[config.mk]
export PLATFORM = asap7
export DESIGN_NAME = fsm
export DESIGN_NICKNAME = d
export VERILOG_FILES = /design/src/rtl/fsm.sv
export SDC_FILE = /design/constraint.sdc
export NUM_CORES = 1
export LEC_CHECK = 0
export ABC_AREA = 1
export BUFFER_PORTS_ARGS = -buffer_cell BUFx2_ASAP7_75t_R
export CAP_MARGIN = 20
export CELL_PAD_IN_SITES_DETAIL_PLACEMENT = 1
export CELL_PAD_IN_SITES_GLOBAL_PLACEMENT = 1
export CORE_AREA = 1 1 5.1 5.3
export CORNER = TC
export DETAILED_ROUTE_END_ITERATION = 7
export DIE_AREA = 0 0 6.1 6.3
export PLACE_DENSITY = 0.66
export SYNTH_ARGS = -nofsm -noshare
export SYNTH_HDL_FRONTEND = slang
export SYNTH_SLANG_ARGS = --single-unit
export TNS_END_PERCENT = 20
[constraint.sdc]
# times in ps, capacitances in fF
create_clock -name Clk -period 545 [get_ports Clk]
set_clock_uncertainty 20 [all_clocks]
set_input_delay 109 -clock Clk [delete_from_list [all_inputs] [get_ports Clk]]
set_output_delay 109 -clock Clk [all_outputs]
set_load 1 [all_outputs]
[src/rtl/fsm.sv]
// Traffic-light controller for a main road / side road crossing.
// Lamps and the start-timer pulse are registered and follow the state register.
module fsm (
    input  logic Clk,
    input  logic reset,
    input  logic C,
    input  logic TS,
    input  logic TL,
    output logic MR,
    output logic MY,
    output logic MG,
    output logic SR,
    output logic SY,
    output logic SG,
    output logic ST
);

    typedef enum logic [1:0] {
        MAIN_GREEN  = 2'b00,
        MAIN_YELLOW = 2'b01,
        SIDE_GREEN  = 2'b10,
        SIDE_YELLOW = 2'b11
    } state_t;

    // Lamp vector order: {MR, MY, MG, SR, SY, SG}
    localparam logic [5:0] LAMPS_MAIN_GREEN  = 6'b001_100;
    localparam logic [5:0] LAMPS_MAIN_YELLOW = 6'b010_100;
    localparam logic [5:0] LAMPS_SIDE_GREEN  = 6'b100_001;
    localparam logic [5:0] LAMPS_SIDE_YELLOW = 6'b100_010;

    state_t     r_state;
    state_t     w_next_state;
    logic [5:0] r_lamps;
    logic       r_st;

    function automatic logic [5:0] lamps_f(input state_t s);
        logic [5:0] l;
        case (s)
            MAIN_GREEN:  l = LAMPS_MAIN_GREEN;
            MAIN_YELLOW: l = LAMPS_MAIN_YELLOW;
            SIDE_GREEN:  l = LAMPS_SIDE_GREEN;
            SIDE_YELLOW: l = LAMPS_SIDE_YELLOW;
            default:     l = LAMPS_MAIN_GREEN;
        endcase
        return l;
    endfunction

    // Next-state logic: only the inputs relevant to the current state are examined.
    always_comb begin
        w_next_state = r_state;
        case (r_state)
            MAIN_GREEN: begin
                if (C && TL) w_next_state = MAIN_YELLOW;
                else         w_next_state = MAIN_GREEN;
            end
            MAIN_YELLOW: begin
                if (TS) w_next_state = SIDE_GREEN;
                else    w_next_state = MAIN_YELLOW;
            end
            SIDE_GREEN: begin
                if (!C || TL) w_next_state = SIDE_YELLOW;
                else          w_next_state = SIDE_GREEN;
            end
            SIDE_YELLOW: begin
                if (TS) w_next_state = MAIN_GREEN;
                else    w_next_state = SIDE_YELLOW;
            end
            default: w_next_state = MAIN_GREEN;
        endcase
    end

    // State, lamp and timer-pulse registers; lamps are decoded from the next state
    // so they change on the same edge as the state itself.
    always_ff @(posedge Clk or negedge reset) begin
        if (!reset) begin
            r_state <= MAIN_GREEN;
            r_lamps <= LAMPS_MAIN_GREEN;
            r_st    <= 1'b0;
        end else begin
            r_state <= w_next_state;
            r_lamps <= lamps_f(w_next_state);
            r_st    <= (w_next_state != r_state);
        end
    end

    assign {MR, MY, MG, SR, SY, SG} = r_lamps;
    assign ST = r_st;

endmodule

# After elaboration in Yosys (flattened, before gate mapping)
# Cells that the tools add are included.
[classes]
reduce_logical = 5
eq_ne = 7
n_mux = 6
[ops]
columns = ["cell", "n"]
rows = [
  ["$pmux W6 S4", 1],
  ["$eq A2 B2 Y1 const B", 4],
  ["$pmux W2 S4", 1],
  ["$eq A2 B1 Y1 const B", 2],
  ["$logic_not A2 Y1", 2],
  ["$mux W2", 2],
  ["$mux W1", 2],
  ["$ne A2 B2 Y1", 1],
  ["$logic_and A1 B1 Y1", 1],
  ["$logic_not A1 Y1", 1],
  ["$logic_or A1 B1 Y1", 1],
]
[word_totals]
wordCells = 21
register_bits = 9
input_bits = 5
out_inout_bits = 7

# Logic depth before layout (Yosys ltp)
# Gate-level depths: netlist of the first run.
[logic_depth]
word_depth = 6
mapped_depth = 5
mapped_depth_nobuf = 5

# Worst setup path before layout of the first run
# OpenSTA, ideal clock, no wires.
[synth_path]
path_kind = "flip-flop to output port"
from = "register r_lamps[5]"
to = "output port MR"
t_arrival_ps = 95.6
path_buffers = 1
stages_incl_launch_ff = 3
required_ps = 416.0
slack_ps = 320.4
cell_sequence = "DFFASRHQNx1 BUFx6f INVx1"
[synth_rtl]
columns = ["element", "line_no", "source"]
rows = [
  ["start, declared", "33", "logic [5:0] r_lamps;"],
  ["start signal, assigned", "81", "r_lamps <= lamps_f(w_next_state);"],
  ["end, declared", "9", "output logic MR,"],
]
# No word-level cell between the ends.

# Worst setup path after layout of the first run
[layout_path]
from = "register r_lamps[5]"
to = "output port MR"
# No word-level cell between the ends.

==> key figures, run 1 <==
Run status
  • Status: completed

Routing
  • Post-DR vias/cell: 3.60
  • DRC: 0
  • Drt wl/cell: 0.770 µm
  • Post-detailed-routing wire length: 67 µm
  • Vias: 313
  • Final antenna-violating net count: 0
  • Drt pass-1 iters: 1
  • Initial drt markers: 0

Logic synthesis
  • Syn avg cell area: 0.148 µm²
  • Post-Syn Area: 5.47 µm²
  • Cells after Synth: 37
  • Seq cells post-synth: 8
  • Area leader, netlist: DFFASRHQNx1
  • Yosys top cell area share: 55.5%
  • Ys Warns: 1
  • Top post-synthesis cells by area: DFFASRHQNx1, INVx1, AOI21x1, NOR2x1, NOR3x1
  • Post-synth cell types: 11
  • Sequential cell area fraction in the yosys report: between 50% and 60%

Clocking
  • Num Clock Sinks: 8
  • Post_cts resized: 0
  • Clock Tree Buf Depth: 2
  • Number of hold buffers added after CTS: 0
  • Worst-skew pair later-pin latency: 37 ps
  • Post-CTS setup buffer count: 0
  • CTS root buffer: BUFx2
  • H-tree levels: 1
  • TritonCTS Buffers: 3
  • TritonCTS clock tree: built
  • Reg clk slew, reported paths: between 10 and 15 ps

STA
  • Slew Limit Fails: 0
  • Worst slew pin tran: 72.2 ps
  • Max-slew headroom: 77.5%
  • Setup TNS: 0 ps
  • Part of the cycle the worst path needs: about 56%
  • Time the worst path needs with I/O delays and setup: 305 ps
  • Min Hold Slack: 48.3 ps
  • Finish-stage setup viols: 0
  • RSZ-0062 raised after global routing: no
  • Maximum clock rate: 3280 MHz
  • Hold Vio Cnt, Final: 0

Final layout
  • Non-Filler Instances: 87
  • Seq. cell area: 3.03 µm²
  • Share of post-route cells with drive strength above 1: about a quarter
  • Finished Core Util: 45.9%
  • Most frequent cells in the layout: BUFx2, INVx1, DFFASRHQNx1, TIEHIx1
  • Diodes inserted: 0
  • Area delta synth->final: 37.6%
  • Multi-input logic area: 1.72 µm²
  • Nets: 64
  • Most common cell after layout, fill and taps aside: BUFx2
  • Fill count: about 120

Global routing
  • M3 GRT Util: 4.72%
  • Most Used Layer, Global Route: M3
  • Total track usage: roughly 3.0%
  • First-pass GRT wire length: 129 µm
  • Vias in the first global route: 318
  • M2 Use GR: ~4.7%
  • Remaining global-route overflow: 0
  • Grt M4 use: 2.18%
  • Largest net degree at the start of global routing: 9

Power
  • Power per cell area: approximately 9500 nW/µm²
  • Leak: 3.79 nW
  • VDD IR max: roughly 1.5 mV
  • Power Total: 71.7 µW

Floorplanning
  • Die Area: 38.4 µm²
  • Starting Density: 33.3%
  • Die width: 6.10 µm
  • I/O Pins: 12
  • Die height: around 6.3 µm
  • Placeable core area: approximately 16 µm²
  • Site Rows: 15

Worst setup path
  • Reg2reg start: r_lamps[5]
  • CP endpoint kind: primary output
  • Max stage delay cell, worst path: DFFASRHQNx1
  • Startpoint types: register
  • Slowest Stage Delay on Critical Path: 87 ps
  • Worst Setup SP: r_lamps[5]
  • Crit-path cells: INVx1 > BUFx2
  • Max Fanout on Critical Path: 5
  • CP required: 416 ps
  • Setup CP Type: register to primary output
  • Worst EP arrival: 176 ps

Run
  • Max_cap viols: 0

Place
  • Port Buffers: 11
  • Post-DP HPWL: roughly 64 µm
  • Routability cong.: ~0.46
  • Placed cells: 84

Hold path
  • Worst Hold Class: input port to async pin
==> routing by layer <==
layer  wire length (µm)  vias to the layer above
M3                   29                       16
M5                    5                        0
M7                    0                        -
M6                    0                        0
M4                    9                        5
M1                    -                      134
M2                   22                      158
==> flip-flops by register name, indices dropped and copies added (netlist names) <==
signal / cells
r_state: 1
ST: 1
r_lamps: 6
==> cell usage after synthesis, drive strengths merged <==
library cell	number
NOR3	2
NAND2	3
DFFASRHQN	8
TIEHI	1
XOR2	1
BUF	1
NOR2	4
INV	12
AND3	1
AOI21	4
==> critical path, delay by kind of cell (launching register included) <==
family | cells | cell delay, ps
flip-flops | 1 | 87
buffers and inverters | 2 | 52
==> cell families after synthesis <==
logic type                synth area share (%)
AOI/OAI and AO/OA                         8.53
other                                    0.800
and+or+nand+nor                           19.7
buffers and inverters                     12.3
xor gates and xnor gates                  3.20
DFF                                       55.5
==> power by group <==
| group | total (mW) | switching, mW | internal (mW) | leakage, nW |
|---|---|---|---|---|
| Clock | 0.0108 | 0.00518 | 0.00560 | 0.205 |
| Sequential | 0.0332 | 0.00594 | 0.0272 | 1.38 |
| Combinational | 0.0278 | 0.0150 | 0.0128 | 2.21 |
| Total | 0.0717 | 0.0261 | 0.0457 | 3.79 |
==> layout make-up <==
class,count,area share [%]
clock buffer,3,2.91
tap,30,11.6
timing repair buffer,11,10.7
tie,8,4.65
multi-input combinational,15,22.9
inverter,12,6.98
sequential,8,40.3
==> metrics by stage <==
step / instance area [µm²] / setup WS [ps]
finish: 7.52 / 240
global route: 7.52 / 233
CTS: 7.52 / 238
detailed placement: 7.30 / 280
global placement: 7.30 / 281
floorplan: 5.77 / 320
==> worst paths after layout <==
check	cells past startpoint	slack (ps)	end
max in group asynchronous	1	426	r_lamps[3]
worst min-delay path	1	48	r_lamps[5]
worst max-delay path	2	240	MR
min in group Clk	1	65	r_lamps[1]
worst min register to register	1	65	r_lamps[1]
worst max register to register	2	351	r_lamps[2]
(Power assumes the default switching activity.)
==> run 2: changes to the inputs <==
clock period = 305 ps   (was 545 ps; I/O delays follow)
==> run 2 against run 1 <==
Against the previous run: final area is 0.97% higher; register-to-register slack worse by 240 ps; global-route usage stayed put; critical path type unchanged; largest cell class unchanged; highest routed layer unchanged.
==> key figures, run 2 (synthesized netlist as in run 1, its figures left out) <==
Global routing
  • Largest net degree at the start of global routing: 9
  • Total track usage: between 2 and 3%
  • First-pass GRT wire length: 129 µm
  • Remaining global-route overflow: 0
  • Vias in the first global route: 318

Clocking
  • Worst-skew pair later-pin latency: 37 ps
  • TritonCTS clock tree: built
  • Post-CTS setup buffer count: 0
  • Reg clk slew, reported paths: 14 ps
  • Post_cts resized: 0
  • CTS root buffer: BUFx2
  • Clock Tree Buf Depth: 2
  • H-tree levels: 1
  • Num Clock Sinks: 8
  • TritonCTS Buffers: 3

Final layout
  • Share of post-route cells with drive strength above 1: 27.6%
  • Most common cell after layout, fill and taps aside: BUFx2
  • Largest reg by FF count: r_lamps
  • Most frequent cells in the layout: BUFx2, INVx1, DFFASRHQNx1, TIEHIx1
  • Nets: 65
  • Max FFs per register: 6
  • Area delta synth->final: 38.9%
  • Diodes inserted: 0
  • Fill count: between 100 and 150

Routing
  • WL M3: just under 30 µm
  • Initial drt markers: 0
  • Final antenna-violating net count: 0
  • M4 wire len: around 10 µm
  • Vias: 321
  • M2 WL: 22 µm
  • Post-detailed-routing wire length: roughly 68 µm
  • Drt pass-1 iters: 1
  • Post-DR vias/cell: 3.65
  • Drt wl/cell: slightly below 0.8 µm
  • DRC: 0
  • Max layer used: M5

STA
  • Setup TNS: 0 ps
  • Part of the cycle the worst path needs: 84.4%
  • Maximum clock rate: around 4000 MHz
  • Worst Setup Slack, final: 47.7 ps
  • Finish-stage setup viols: 0
  • Slew Limit Fails: 0
  • Worst slew pin tran: 72.4 ps
  • Hold Vio Cnt, Final: 0
  • Time the worst path needs with I/O delays and setup: roughly 260 ps
  • Max-slew headroom: 77.4%
  • RSZ-0062 raised after global routing: no
  • Min Hold Slack: 15.9 ps

Floorplanning
  • Site Rows: 15
  • Starting Density: 33.3%
  • Die Area: 38.4 µm²
  • I/O Pins: 12
  • Placeable core area: roughly 16 µm²
  • Die height: ~6.3 µm
  • Die width: 6.10 µm

Run
  • Max_cap viols: 0

Worst setup path
  • Setup CP Type: register to primary output
  • CP required: around 220 ps
  • CP endpoint kind: primary output
  • Worst EP arrival: 176 ps
  • Max Fanout on Critical Path: 5
  • Startpoint types: register

Place
  • Port Buffers: 11
  • Setup WS pre-CTS: approximately 88 ps
  • Routability cong.: 0.460
  • Post-DP HPWL: 64.4 µm

Run status
  • Status: completed

Power
  • Power per cell area: 16,900 nW/µm²
  • Power Total: ~130 µW
  • VDD IR max: 2.68 mV
  • Leak: between 3 and 4 nW

Hold path
  • Worst Hold Class: input port to async pin
## run 2: per-stage QoR
stage	util, %	std cells	cell area (µm²)
final	46.3	88	7.60
after global routing	46.3	88	7.60
after CTS	45.9	87	7.52
after detailed placement	44.5	84	7.30
after global placement	44.5	84	7.30
after floorplan	-	44	5.77
## run 2: critical path: stages, from the launching register on
cell and delay [ps]:
DFFASRHQNx1 87, INVx1 28, BUFx2 25
## run 2: final timing paths
check | start | endpoint | slack (ps) | cells after the start
min in group Clk | TS | r_lamps[2] | 23 | 2
max in group asynchronous | reset | r_lamps[3] | 218 | 2
worst max-delay path | r_lamps[5] | MR | 48 | 2
worst min-delay path | reset | r_lamps[5] | 16 | 2
worst max register to register | r_lamps[5] | r_lamps[2] | 111 | 2
worst min register to register | r_lamps[5] | r_lamps[1] | 65 | 1
## run 2: layout make-up
cell class / count / area, µm² / area share, %
Sequential cell: 8 / 3.03 / 39.9
Multi-Input combinational cell: 15 / 1.72 / 22.6
Timing Repair Buffer: 12 / 0.875 / 11.5
Tap cell: 30 / 0.875 / 11.5
Inverter: 12 / 0.525 / 6.91
Tie cell: 8 / 0.350 / 4.61
Clock buffer: 3 / 0.219 / 2.88
## run 2: report_power, final
part | internal, mW | switching (mW)
logic | 0.0231 | 0.0268
registers | 0.0486 | 0.0106
clock network | 0.0100 | 0.00925
## run 2: metal layers
| layer | vias to the layer above | GRT usage [%] |
|---|---|---|
| M1 | 136 | - |
| M2 | 164 | 4.68 |
| M3 | 16 | 4.72 |
| M4 | 5 | 2.18 |
| M5 | 0 | 3.37 |
| M6 | 0 | 0 |
| M7 | - | 0 |
## run 2: what timing repair did
action | CTS | global route
endpoints found under the setup margin | 0 | 0
endpoints found under the hold margin | 0 | 3
hold buffers | 0 | 1
